`src/rtl/oam_dma_engine.sv`:
```
`timescale 1ns/1ps
// oam_dma_engine
//   OAM DMA register and bus initiator. A CPU write to REG_ADDR latches a
//   source page and starts a copy of LENGTH bytes from {src_hi, 8'h00} to
//   DEST_BASE. The engine alternates READ and WRITE bus cycles. While it owns
//   the bus it holds dma_active high, and the top level muxes the A_dma /
//   Do_dma / strobe outputs onto the memory controller and stalls the CPU.
//
// Ports
//   clock, reset  system clock; synchronous active-high reset
//   A_cpu         CPU address bus
//   Di_cpu        CPU write data
//   wr_cpu_n      CPU write strobe (active-low); falling edge at REG_ADDR triggers
//   Do_reg        readback of the last byte written to REG_ADDR
//   cs_reg        combinational decode of A_cpu == REG_ADDR
//   A_dma, Do_dma DMA bus address / write data (registered)
//   Di_dma        read data returned by the memory controller
//   rd_dma_n      DMA read strobe, active-low (registered)
//   wr_dma_n      DMA write strobe, active-low (registered)
//   dma_active    DMA owns the bus (registered)

module oam_dma_engine #(
  parameter logic [15:0] REG_ADDR  = 16'hFF46,
  parameter logic [15:0] DEST_BASE = 16'hFE00,
  parameter int unsigned LENGTH    = 160
) (
  input  logic        clock,
  input  logic        reset,
  input  logic [15:0] A_cpu,
  input  logic [7:0]  Di_cpu,
  input  logic        wr_cpu_n,
  output logic [7:0]  Do_reg,
  output logic        cs_reg,
  output logic [15:0] A_dma,
  output logic [7:0]  Do_dma,
  input  logic [7:0]  Di_dma,
  output logic        rd_dma_n,
  output logic        wr_dma_n,
  output logic        dma_active
);

  typedef enum logic [1:0] {
    IDLE,
    SETUP,
    READ,
    WRITE
  } state_t;

  localparam logic [7:0] LAST_INDEX = 8'(LENGTH - 1);

  state_t     state;
  logic [7:0] src_hi;
  logic [7:0] index;
  logic [7:0] data_latch;
  logic       wr_prev;

  logic       trigger;
  logic [7:0] src_remap;

  assign cs_reg = (A_cpu == REG_ADDR);

  // Falling edge of the write strobe at the register address; a held-low
  // write therefore starts only one transfer.
  assign trigger = cs_reg && !wr_cpu_n && wr_prev;

  // Echo RAM pages E0..FF alias work RAM C0..DF.
  assign src_remap = (Di_cpu >= 8'hE0) ? (Di_cpu - 8'h20) : Di_cpu;

  // Bus outputs are registered together with the state, so each output
  // takes the value of the state being entered on the same edge.
  always_ff @(posedge clock) begin
    if (reset) begin
      state      <= IDLE;
      Do_reg     <= '0;
      src_hi     <= '0;
      index      <= '0;
      data_latch <= '0;
      wr_prev    <= 1'b1;
      A_dma      <= '0;
      Do_dma     <= '0;
      rd_dma_n   <= 1'b1;
      wr_dma_n   <= 1'b1;
      dma_active <= 1'b0;
    end else begin
      wr_prev <= wr_cpu_n;

      if (trigger) begin
        // Also handles restart mid-transfer: the in-flight byte is dropped.
        Do_reg     <= Di_cpu;
        src_hi     <= src_remap;
        index      <= '0;
        state      <= SETUP;
        dma_active <= 1'b1;
        rd_dma_n   <= 1'b1;
        wr_dma_n   <= 1'b1;
      end else begin
        unique case (state)
          IDLE: begin
            rd_dma_n   <= 1'b1;
            wr_dma_n   <= 1'b1;
            dma_active <= 1'b0;
          end

          SETUP: begin
            state    <= READ;
            A_dma    <= {src_hi, index};
            rd_dma_n <= 1'b0;
            wr_dma_n <= 1'b1;
          end

          READ: begin
            // Do_dma mirrors the data latch, so it is loaded from the same source.
            data_latch <= Di_dma;
            Do_dma     <= Di_dma;
            state      <= WRITE;
            A_dma      <= DEST_BASE + {8'h00, index};
            rd_dma_n   <= 1'b1;
            wr_dma_n   <= 1'b0;
          end

          WRITE: begin
            wr_dma_n <= 1'b1;
            if (index == LAST_INDEX) begin
              state      <= IDLE;
              rd_dma_n   <= 1'b1;
              dma_active <= 1'b0;
            end else begin
              index    <= index + 8'd1;
              state    <= READ;
              A_dma    <= {src_hi, index + 8'd1};
              rd_dma_n <= 1'b0;
            end
          end

          default: begin
            state      <= IDLE;
            rd_dma_n   <= 1'b1;
            wr_dma_n   <= 1'b1;
            dma_active <= 1'b0;
          end
        endcase
      end
    end
  end

endmodule

```
`config.mk`:
```
export PLATFORM = asap7
export DESIGN_NAME = oam_dma_engine
export DESIGN_NICKNAME = d
export VERILOG_FILES = /design/src/rtl/oam_dma_engine.sv
export SDC_FILE = /design/constraint.sdc
export NUM_CORES = 1
export LEC_CHECK = 0
export ABC_AREA = 1
export BUFFER_PORTS_ARGS = -buffer_cell BUFx2_ASAP7_75t_R
export CORE_AREA = 1.5 1.5 8.3 11.2
export CORNER = BC
export CTS_CLUSTER_SIZE = 28
export DETAILED_ROUTE_END_ITERATION = 7
export DIE_AREA = 0 0 9.8 12.7
export PLACE_DENSITY = 0.83
export REMOVE_ABC_BUFFERS = 1
export SLEW_MARGIN = 20
export SYNTH_ARGS = -nofsm -noshare
export SYNTH_HDL_FRONTEND = slang
export SYNTH_SLANG_ARGS = --single-unit
```
`constraint.sdc`:
```
# times in ps, capacitances in fF
create_clock -name clock -period 316 [get_ports clock]
set_clock_uncertainty 15 [all_clocks]
set_input_delay 63.2 -clock clock [delete_from_list [all_inputs] [get_ports clock]]
set_output_delay 63.2 -clock clock [all_outputs]
set_load 2 [all_outputs]
```
# After elaboration in Yosys (flattened, before gate mapping)
# Cells that the tools add are included.
[totals]
reg_bits = 54
memories = 0
word_cells = 50
latch_bits = 0
ramBits = 0
romBits = 0
inputBits = 35
[classes]
reduce_logical = 14
shifts = 0
n_mux = 12
n_div = 0
multipliers = 0
n_lt_le_gt_ge = 1
n_bitwise = 2
n_eq_ne = 7
add_sub_neg = 3
[op_table]
columns = ["cell", "n"]
rows = [
  ["16-bit one-hot mux with 3 select lines", 1],
  ["16-bit == test (second input constant)", 1],
  ["16-bit 2-to-1 mux", 1],
  ["10-bit by 9-bit adder with 11-bit output (first input constant)", 1],
  ["8-bit by 1-bit adder with 8-bit output (second input constant)", 1],
  ["8-bit == test (second input constant)", 1],
  ["8-bit >= comparator (second input constant)", 1],
  ["8-bit 2-to-1 mux", 1],
  ["8-bit by 6-bit subtractor with 8-bit output (second input constant)", 1],
  ["2-bit one-hot mux with 3 select lines", 1],
  ["2-bit AND reduction", 3],
  ["3-bit nonzero test", 2],
  ["2-bit == test (second input constant)", 2],
  ["1-bit 2-to-1 mux", 4],
  ["1-bit one-hot mux with 2 select lines", 2],
  ["4-bit nonzero test", 1],
  ["2-bit OR reduction", 2],
  ["3-bit inequality test (second input constant)", 1],
  ["1-bit one-hot mux with 3 select lines", 1],
  ["3-bit AND reduction", 1],
  ["3-bit OR reduction", 1],
  ["2-bit by 1-bit == test with 1-bit output (second input constant)", 1],
  ["1-bit logical AND", 2],
  ["2-bit zero test", 1],
  ["other kinds (4)", 5],
]

# Logic depth before layout (Yosys ltp)
# Gate-level depths: netlist of the first run.
[logic_depth]
depth_word = 5
mapped_depth = 10
ltp_nobuf = 9

# Worst setup path before layout of the first run
# Ideal clock, no wire load.
[synth_path]
kind = "input to register"
startpoint = "input A_cpu[5]"
endpoint = "register A_dma[8]"
setup_slack_ps = 102.5
path_buffers = 1
stages = 8
t_arrival_ps = 186.9
cell_sequence = "NOR2x1 AND2x2 NAND2x2 NOR3x1 NOR2x2 BUFx6f NAND2x1 AOI21x1"
[synth_via]
elab_chain_cells = 5
[synth_lines]
columns = ["item", "line_no", "rtl"]
rows = [
  ["from (decl)", "29", "input logic [15:0] A_cpu,"],
  ["16-bit == test", "60", "assign cs_reg = (A_cpu == REG_ADDR);"],
  ["1-bit logical AND (2 in series)", "64", "assign trigger = cs_reg && !wr_cpu_n && wr_prev;"],
  ["1-bit inverter (no source line)", "--", ""],
  ["3-bit AND reduction (no source line)", "--", ""],
  ["to (signal assigned)", "106", "A_dma <= {src_hi, index};"],
  ["to (signal assigned)", "116", "A_dma <= DEST_BASE + {8'h00, index};"],
  ["to (signal assigned)", "130", "A_dma <= {src_hi, index + 8'd1};"],
  ["to (decl)", "34", "output logic [15:0] A_dma,"],
]
# Every way passes these cells.
# A chain may end at the register's enable or synchronous reset.

# Worst setup path in the final report of the first run
[layout_path]
startpoint = "input A_cpu[0]"
endpoint = "output cs_reg"
[layout_via]
elab_chain_cells = 1
[layout_lines]
columns = ["item", "line_no", "rtl"]
rows = [
  ["16-bit == test", "60", ""],
  ["to (decl)", "33", "output logic cs_reg,"],
]
# Every way passes these cells.

==> results of run 1 <==
-- routing by layer --
metal  vias to the layer above  wire length, microns  global-route usage
M1                        1023                     -                   -
M2                        1181                   211               0.117
M3                         116                   320               0.143
M4                          41                    57              0.0282
M5                           0                    27              0.0260
M6                           0                     0                   0
M7                           -                     0                   0
-- synthesized netlist by cell type, types with 4 or more instances --
library cell  instances
OA21x2                4
NAND2x1              49
AOI21x1              26
NOR2x2                7
BUFx2                12
NOR2x1               27
NAND2x2               6
AND2x2                6
INVx1                55
DFFHQNx1             47
OAI21x1               9
XOR2x2                5
AO21x1               24
-- worst paths after layout --
check                                         endpoint  slack [ps]  cells past startpoint              startpoint
worst min register to register  Do_reg[6]$_SDFFE_PP0P_          31                      2  Do_reg[6]$_SDFFE_PP0P_
worst max-delay path                            cs_reg          95                      7                A_cpu[0]
worst min-delay path            Do_reg[1]$_SDFFE_PP0P_          16                      3               Di_cpu[1]
worst max register to register   A_dma[5]$_SDFFE_PP0P_         104                      8   index[2]$_SDFFE_PP0P_
-- power breakdown --
group	switching (W)	internal, W
Sequential	0.000000111	0.000223
Combinational	0.0000126	0.0000101
Clock	0.0000710	0.0000510
Total	0.0000837	0.000284
-- per-stage QoR --
stage / worst slack, ps / cell area [sq um] / power [W] / hold slack, ps
after detailed placement: 68.4 / 41.9 / 0.000255 / 29.1
final: 95.0 / 42.7 / 0.000368 / 15.8
after global routing: 91.3 / 42.7 / 0.000377 / 14.3
after floorplan: 70.0 / 34.6 / 0.000240 / 28.8
after CTS: 94.7 / 42.7 / 0.000369 / 15.3
after global placement: 70.5 / 41.9 / 0.000255 / 28.3
-- layout by cell type (no fill, tap or decap) --
cell	count
XOR2x2	5
INVx3	2
AO32x1	1
INVx2	3
DFFHQNx1	47
BUFx12	1
AOI211x1	3
OAI21x1	9
AO22x1	1
AOI21x1	26
BUFx2	77
AO21x1	24
NAND2x1	49
AND3x4	1
NOR3x1	2
OA21x2	4
INVx1	55
BUFx3	2
AND2x2	6
OR2x2	1
AND3x1	2
NOR2x2	7
NAND3x1	1
NAND2x2	6
NOR2x1	27
-- logic make-up (layout without fill, tap and decap cells) --
group | Yosys count | count (layout) | synth area share
compound gates | 68 | 68 | 0.204
xor+xnor | 5 | 5 | 0.0222
buf+inv | 76 | 140 | 0.117
flops | 47 | 47 | 0.380
simple gates | 102 | 102 | 0.277
-- area by class of cell --
class / instances / area (sq um) / area share
Clock buffer: 8 / 0.744 / 0.0174
Sequential cell: 47 / 13.7 / 0.321
Timing Repair Buffer: 72 / 5.28 / 0.124
Tap cell: 70 / 2.04 / 0.0478
Multi-Input combinational cell: 175 / 18.2 / 0.426
Inverter: 60 / 2.73 / 0.0639
-- worst register-to-register path, stage by stage, from the launching register on --
cell,delay (ps)
DFFHQNx1,59
NOR2x2,20
INVx2,13
NOR2x2,14
NAND2x2,14
OAI21x1,12
NOR2x2,31
NOR2x1,17
NOR2x1,10
==> key figures, run 1 <==
Final layout
  – Syn-to-layout area delta: 18.2%
  – Number of fill cells: 383
  – Largest Register: A_dma
  – Fin util: 0.669
  – Diode count: 0
  – Max FFs per register: 16
  – Final Net Count: 396
  – Share of cells above drive strength 1: 0.318
  – Non-filler instance count after layout: 432

Die
  – Num ports: 71
  – Die width: 9.80 microns
  – Die Span Y: 12.7 microns
  – Die Area: 124 sq um
  – Core area: 63.8 sq um
  – Starting density of the core: 0.566
  – # rows: 35

Route
  – Wire per inst: 1.43 microns
  – Via count: 2361
  – DRC viols: 0
  – Starting DRT DRC Count: 23
  – Post-DRT Antenna Nets: 0
  – Via density: 5.47
  – WL final: 616 microns
  – DR pass1 iterations: 2

Power
  – Power per cell area: 8610 nW/um^2
  – VDD IR max: 1.89 mV
  – P_leak: 26.1 nW

Timing
  – Final Cycle Share: 0.699
  – Fin. max-slew vios: 0
  – Hold Vio Cnt, Final: 0
  – Least-Margin Pin Slew: 79.2 ps
  – Fin crit period: 221 ps
  – Setup TNS Final: 0 ps
  – RSZ-0062 raised after global routing: false
  – FMAX: 4530 MHz
  – Max transition margin: 0.753
  – Final setup violation count: 0

Critical path
  – Critical-path cell list: BUFx2 > INVx2 > NAND2x1 > NOR2x1 > NAND2x2 > NOR2x2 > BUFx2
  – Worst path required time: 238 ps
  – Slowest cell on the critical path: BUFx2
  – Worst path buffer plus inverter count: 3
  – CP max FO: 2
  – Worst Path Arrival: 143 ps
  – Worst path most repeated cell: BUFx2
  – Max incr delay on CP: 17 ps
  – Crit. End Element: output port
  – Crit path max-delay family: simple AND/OR/NAND/NOR gates
  – Type of origin of the critical path: primary input
  – WS Path Type: in -> out

Logic synthesis
  – Sequential fraction of the synthesis area: 0.380
  – Largest area contributor in the netlist: DFFHQNx1
  – Primary FF master, synth: DFFHQNx1
  – FFs w/ async S/R, synth: 0
  – Post-Syn Area: 36.1 sq um
  – Yosys top cell area share: 0.380
  – Flops & latches, synth: 47
  – YS warnings: 1
  – Avg Synthesized Cell Area: 0.121 sq um
  – Post-Synthesis Cells: 298
  – Ranking of synthesized cells by area: DFFHQNx1 38%, NAND2x1 12%, AOI21x1 8.4%
  – Synth unique cells: 27

Global route
  – Global route overflow: 0
  – Largest net degree at the start of global routing: 17
  – Vias in the first global route: 2392
  – Gr usage total: 0.0650
  – First-pass GRT wire length: 1060 microns

Place
  – Hpwl dp: 517 microns
  – Buffers on Ports: 70
  – Post-Place Cells: 424
  – Final RePlAce weighted congestion: 0.525

Clock network
  – TritonCTS Buffers: 5
  – Clock sinks: 47
  – Later-pin clock latency in the skew report: 41 ps
  – Clk root buf: BUFx2
  – CTS tree: done
  – Post-CTS sizing: 0
  – Post-CTS setup buffers: 0
  – Clk pin slew, worst setup/hold paths: 30 ps
  – Hold buffer count at cts: 0
  – H-tree depth: 2
  – Clock Path Buffers: 2

Job
  – Max-Cap Viols: 0

Status
  – Status: finished clean

Worst hold path
  – Worst min path class: in -> reg
Note: power is estimated with default switching activity, not from simulation.
==> run 2, diff against run 1 <==
--- a/config.mk
+++ b/config.mk
@@ -5,14 +5,14 @@
 export SDC_FILE = /design/constraint.sdc
 export NUM_CORES = 1
 export LEC_CHECK = 0
-export ABC_AREA = 1
+export ABC_AREA = 0
 export BUFFER_PORTS_ARGS = -buffer_cell BUFx2_ASAP7_75t_R
-export CORE_AREA = 1.5 1.5 8.3 11.2
+export CORE_AREA = 1.5 1.5 8.3 11.1
 export CORNER = BC
 export CTS_CLUSTER_SIZE = 28
 export DETAILED_ROUTE_END_ITERATION = 7
-export DIE_AREA = 0 0 9.8 12.7
-export PLACE_DENSITY = 0.83
+export DIE_AREA = 0 0 9.8 12.6
+export PLACE_DENSITY = 0.77
 export REMOVE_ABC_BUFFERS = 1
 export SLEW_MARGIN = 20
 export SYNTH_ARGS = -nofsm -noshare
==> constraint.sdc (replaced) <==
# times in ps, capacitances in fF
create_clock -name clock -period 210 [get_ports clock]
set_clock_uncertainty 15 [all_clocks]
set_input_delay 42 -clock clock [delete_from_list [all_inputs] [get_ports clock]]
set_output_delay 42 -clock clock [all_outputs]
set_load 2 [all_outputs]
==> key figures, run 2 <==
Final layout
  – Number of fill cells: 348
  – Syn-to-layout area delta: 24.7%
  – Largest Register: A_dma
  – Diode count: 0
  – Most frequent cells in the layout: 77 x BUFx2, 47 x DFFHQNx1, 44 x INVx1
  – Final Net Count: 367
  – Share of cells above drive strength 1: 0.438
  – Multi-input combinational cell area: 14.8 sq um
  – Fin util: 0.635
  – Register Area: 13.7 sq um
  – Max FFs per register: 16
  – Commonest non-fill, non-tap cell in the layout: BUFx2

Timing
  – Hold Vio Cnt, Final: 0
  – Least-Margin Pin Slew: 57.1 ps
  – FMAX: 4880 MHz
  – Final worst slack: 4.97 ps
  – Final Cycle Share: 0.976
  – Max transition margin: 0.822
  – Setup TNS Final: 0 ps
  – Final setup violation count: 0
  – Fin. max-slew vios: 0
  – RSZ-0062 raised after global routing: true
  – Fin crit period: 205 ps

Route
  – Wire per inst: 1.57 microns
  – WL final: 634 microns
  – Via density: 5.84
  – Post-DRT Antenna Nets: 0
  – Starting DRT DRC Count: 68
  – Via count: 2354
  – DR pass1 iterations: 4
  – DRC viols: 0

Job
  – Max-Cap Viols: 0

Logic synthesis
  – YS warnings: 1
  – Yosys top cell area share: 0.422
  – Post-Synthesis Cells: 255
  – Primary FF master, synth: DFFHQNx1
  – Largest area contributor in the netlist: DFFHQNx1
  – Synth unique cells: 27
  – Sequential fraction of the synthesis area: 0.422
  – Flops & latches, synth: 47
  – Avg Synthesized Cell Area: 0.127 sq um
  – Post-Syn Area: 32.5 sq um
  – FFs w/ async S/R, synth: 0
  – Count leader, synth: DFFHQNx1
  – Ranking of synthesized cells by area: DFFHQNx1 42%, INVx1 5.9%, OA211x2 5.7%
  – Post-synth top cells: 47 x DFFHQNx1, 44 x INVx1, 19 x BUFx2

Place
  – Buffers on Ports: 70
  – Dpl ws: -11.9 ps
  – Hpwl dp: 495 microns
  – Final RePlAce weighted congestion: 0.533

Power
  – VDD IR max: 3.93 mV
  – Power per cell area: 12800 nW/um^2
  – P_leak: 26.7 nW

Clock network
  – CTS tree: done
  – Clk pin slew, worst setup/hold paths: 32 ps
  – H-tree depth: 2
  – Later-pin clock latency in the skew report: 41 ps
  – Clk root buf: BUFx2
  – Clock sinks: 47
  – TritonCTS Buffers: 5
  – Clock Path Buffers: 2

Global route
  – Largest net degree at the start of global routing: 23
  – First-pass GRT wire length: 1070 microns
  – Global route overflow: 0
  – Vias in the first global route: 2416
  – Gr usage total: 0.0639

Critical path
  – Worst path required time: 225 ps
  – Worst Path Arrival: 220 ps
  – Crit. End Element: flip-flop
  – WS Path Type: reg -> reg
  – Type of origin of the critical path: flip-flop
  – CP max FO: 6

Die
  – Num ports: 71
  – Die Area: 123 sq um
  – Die Span Y: 12.6 microns
  – Core area: 63.8 sq um
  – Starting density of the core: 0.509
  – # rows: 35
  – Die width: 9.80 microns

Status
  – Status: finished clean

Worst hold path
  – Worst min path class: in -> reg
-- run 2: cell count changes after synthesis, sizes merged, moves of 11 or more --
cell   change
AND4      +11
AO21      -16
AOI21     -19
INV       -16
NAND2     -37
NOR2      -25
OA211     +16
OR3       +15
-- run 2: where the power goes --
part           internal (W)  switching (W)  leakage (nW)   total, W
logic             0.0000149      0.0000139          18.7  0.0000288
clock network     0.0000441       0.000109         0.359   0.000153
registers          0.000335    0.000000253          7.65   0.000336
total              0.000394       0.000123          26.7   0.000518
-- run 2: critical path, cell delays in order (launching register included) --
cell and delay (ps):
DFFHQNx1 43, OR5x1 38, OR3x1 25, OA21x2 27, BUFx3 19, AO21x1 17, AOI21x1 8
-- run 2: path summary, 6_finish.rpt --
check | startpoint | to | slack [ps] | depth (start not counted)
worst max register to register | index[0]$_SDFFE_PP0P_ | A_dma[2]$_SDFFE_PP0P_ | 5 | 6
worst max-delay path | index[0]$_SDFFE_PP0P_ | A_dma[2]$_SDFFE_PP0P_ | 5 | 6
worst min-delay path | Di_cpu[1] | Do_reg[1]$_SDFFE_PP0P_ | 3 | 2
worst min register to register | A_dma[12]$_SDFFE_PP0P_ | A_dma[12]$_SDFFE_PP0P_ | 27 | 1
-- run 2: timing repair --
| action | in CTS | in global routing |
|---|---|---|
| setup buffers | 0 | 3 |
| hold buffers | 0 | 1 |
| hold endpoints to repair | 0 | 1 |
| gates resized for setup | 0 | 0 |
| endpoints found under the setup margin | 0 | 7 |
-- run 2: logic make-up (layout without fill, tap and decap cells) --
logic type             Yosys count  count (layout)  synth area share
flip-flops                      47              47             0.422
buffers and inverters           68             146             0.123
XOR/XNOR                         5               5            0.0247
AND/OR/NAND/NOR                 89              89             0.261
AO/OA/AOI/OAI                   46              46             0.168
-- run 2: final cells by class --
cell class / instances / area share
clock buffers: 6 / 0.0108
flip-flops and latches: 47 / 0.338
inverters: 44 / 0.0475
clock inverters: 2 / 0.00360
multi-input cells: 140 / 0.364
repair buffers: 94 / 0.185
well taps: 70 / 0.0504
-- run 2: stage by stage --
stage	hold WS, ps	area, sq um	std cells	total power, W
floorplan	21.7	30.4	231	0.000355
global placement	25.7	39.6	391	0.000377
detailed placement	25.2	39.6	391	0.000378
CTS	0.617	40.2	399	0.000521
global route	0.638	40.5	403	0.000531
finish	2.82	40.5	403	0.000518
-- run 2: layer usage --
| metal | vias up | GRT usage | wire length, microns |
|---|---|---|---|
| M4 | 48 | 0.0233 | 47 |
| M2 | 1196 | 0.120 | 219 |
| M7 | - | 0 | 0 |
| M1 | 998 | - | - |
| M6 | 0 | 0 | 0 |
| M5 | 0 | 0.0326 | 42 |
| M3 | 112 | 0.135 | 324 |
==> run 3, diff against run 2 <==
--- a/config.mk
+++ b/config.mk
@@ -7,13 +7,14 @@
 export LEC_CHECK = 0
 export ABC_AREA = 0
 export BUFFER_PORTS_ARGS = -buffer_cell BUFx2_ASAP7_75t_R
-export CORE_AREA = 1.5 1.5 8.3 11.1
+export CORE_AREA = 1 1 7.8 10.6
 export CORNER = BC
 export CTS_CLUSTER_SIZE = 28
 export DETAILED_ROUTE_END_ITERATION = 7
-export DIE_AREA = 0 0 9.8 12.6
+export DIE_AREA = 0 0 8.8 11.6
 export PLACE_DENSITY = 0.77
 export REMOVE_ABC_BUFFERS = 1
+export SETUP_SLACK_MARGIN = 5.0
 export SLEW_MARGIN = 20
 export SYNTH_ARGS = -nofsm -noshare
 export SYNTH_HDL_FRONTEND = slang
==> key figures, run 3 (synthesis results as in run 2) <==
Clock network
  – TritonCTS Buffers: 5
  – Clock sinks: 47
  – Later-pin clock latency in the skew report: 43 ps
  – H-tree depth: 2
  – Clock Path Buffers: 2
  – CTS tree: done
  – Clk pin slew, worst setup/hold paths: 34 ps
  – Clk root buf: BUFx2

Timing
  – Max transition margin: 0.863
  – Fin. max-slew vios: 0
  – FMAX: 4960 MHz
  – Hold Vio Cnt, Final: 0
  – RSZ-0062 raised after global routing: true
  – Final hold slack: 2.13 ps
  – Least-Margin Pin Slew: 43.8 ps
  – Fin crit period: 202 ps
  – Final setup violation count: 0
  – Final Cycle Share: 0.960
  – Final worst slack: 8.40 ps

Critical path
  – CP max FO: 11
  – Critical Path Stages: 6
  – Crit path max-delay family: simple AND/OR/NAND/NOR gates
  – Crit path from: index[0]$_SDFFE_PP0P_
  – R2R Setup Slk: 8 ps
  – R2R Path End: A_dma[2]$_SDFFE_PP0P_
  – WS Path Type: reg -> reg
  – CP Capture Point: A_dma[2]$_SDFFE_PP0P_
  – Max incr delay on CP: 43 ps
  – Worst path required time: 227 ps
  – Type of origin of the critical path: flip-flop
  – Worst Path Arrival: 219 ps
  – Critical R2R Launch: index[0]$_SDFFE_PP0P_
  – Critical-path cell list: OR5x1 > OR3x1 > OA21x2 > BUFx6f > AO21x1 > AOI21x1
  – Worst path buffer plus inverter count: 1
  – Reg2Reg Depth: 6
  – Crit. End Element: flip-flop
  – Slowest cell on the critical path: DFFHQNx1

Job
  – Max-Cap Viols: 0

Route
  – DRC viols: 0
  – DR pass1 iterations: 4
  – WL final: 621 microns
  – Post-DRT Antenna Nets: 0
  – Via density: 6.04
  – Wire per inst: 1.52 microns
  – Via count: 2465
  – Starting DRT DRC Count: 50

Worst hold path
  – Worst min path class: in -> reg
  – Hold path depth: 2

Die
  – Starting density of the core: 0.509
  – Core area: 63.8 sq um
  – Num ports: 71
  – # rows: 35
  – Die Area: 102 sq um
  – Die Span Y: 11.6 microns
  – Die width: 8.80 microns

Global route
  – Vias in the first global route: 2463
  – Gr usage total: 0.0791
  – Global route overflow: 0
  – Largest net degree at the start of global routing: 23
  – First-pass GRT wire length: 1060 microns

Power
  – VDD IR max: 4.68 mV
  – Power per cell area: 13000 nW/um^2
  – P_leak: 27.9 nW

Final layout
  – Diode count: 0
  – Commonest non-fill, non-tap cell in the layout: BUFx2
  – Share of cells above drive strength 1: 0.447
  – Largest Register: A_dma
  – Final Net Count: 372
  – Most frequent cells in the layout: 79 x BUFx2, 47 x DFFHQNx1, 44 x INVx1
  – Syn-to-layout area delta: 26.9%
  – Max FFs per register: 16

Place
  – Buffers on Ports: 70
  – Hpwl dp: 484 microns
  – Dpl ws: -6.67 ps
  – Final RePlAce weighted congestion: 0.528

Status
  – Status: finished clean
[run 3: power by group]
part	switching, W	internal, W
Sequential	0.000000255	0.000335
Combinational	0.0000141	0.0000158
Clock	0.000119	0.0000519
Total	0.000134	0.000403
[run 3: worst min-delay path by stage]
stage	slack (ps)	start	to
after floorplan	22	reset	A_dma[2]$_SDFFE_PP0P_
after global placement	25	A_dma[10]$_SDFFE_PP0P_	A_dma[10]$_SDFFE_PP0P_
after detailed placement	25	A_dma[14]$_SDFFE_PP0P_	A_dma[14]$_SDFFE_PP0P_
after CTS	1	Di_cpu[2]	Do_reg[2]$_SDFFE_PP0P_
after global routing	0.2	Di_cpu[4]	Do_reg[4]$_SDFFE_PP0P_
final	2	Di_cpu[4]	Do_reg[4]$_SDFFE_PP0P_
[run 3: repair_timing]
action                                 CTS  global route
cloned                                   0             0
setup buffers                            2             0
setup endpoints to repair               11            14
endpoints found under the hold margin    1             3
pin swaps                                5             5
gates resized for setup                  0             4
hold buffers                             1             3
[run 3: final cells by class]
type	instances	area, sq um
fillers	343	22.6
flip-flops and latches	47	13.7
repair buffers	99	8.11
clock buffers	6	0.481
well taps	70	2.04
multi-input cells	140	14.8
clock inverters	2	0.190
inverters	44	1.92
[run 3: layer usage]
metal | up-vias | global-route usage | wire (microns)
M2 | 1265 | 0.159 | 215
M6 | 0 | 0 | 0
M7 | - | 0 | 0
M4 | 48 | 0.0295 | 58
M5 | 0 | 0.0402 | 42
M3 | 144 | 0.159 | 304
M1 | 1008 | - | -
[run 3: worst reg2reg max path, delay by kind of cell (launching register included)]
family                 cells  stage delay [ps]
flip-flops                 1               43
buffers and inverters      1               18
AO/OA/AOI/OAI              3               53
AND/OR/NAND/NOR            2               64
[run 3: per-stage QoR]
stage / cells / utilization / cell area [sq um] / TNS (ps) / total power (W)
final: 408 / 0.646 / 41.2 / 0 / 0.000537
after global routing: 408 / 0.646 / 41.2 / 0 / 0.000549
after CTS: 405 / 0.641 / 40.9 / 0 / 0.000538
after detailed placement: 394 / 0.626 / 39.9 / -135 / 0.000378
after global placement: 394 / 0.626 / 39.9 / -92.0 / 0.000377
after floorplan: 231 / - / 30.4 / -1704 / 0.000355
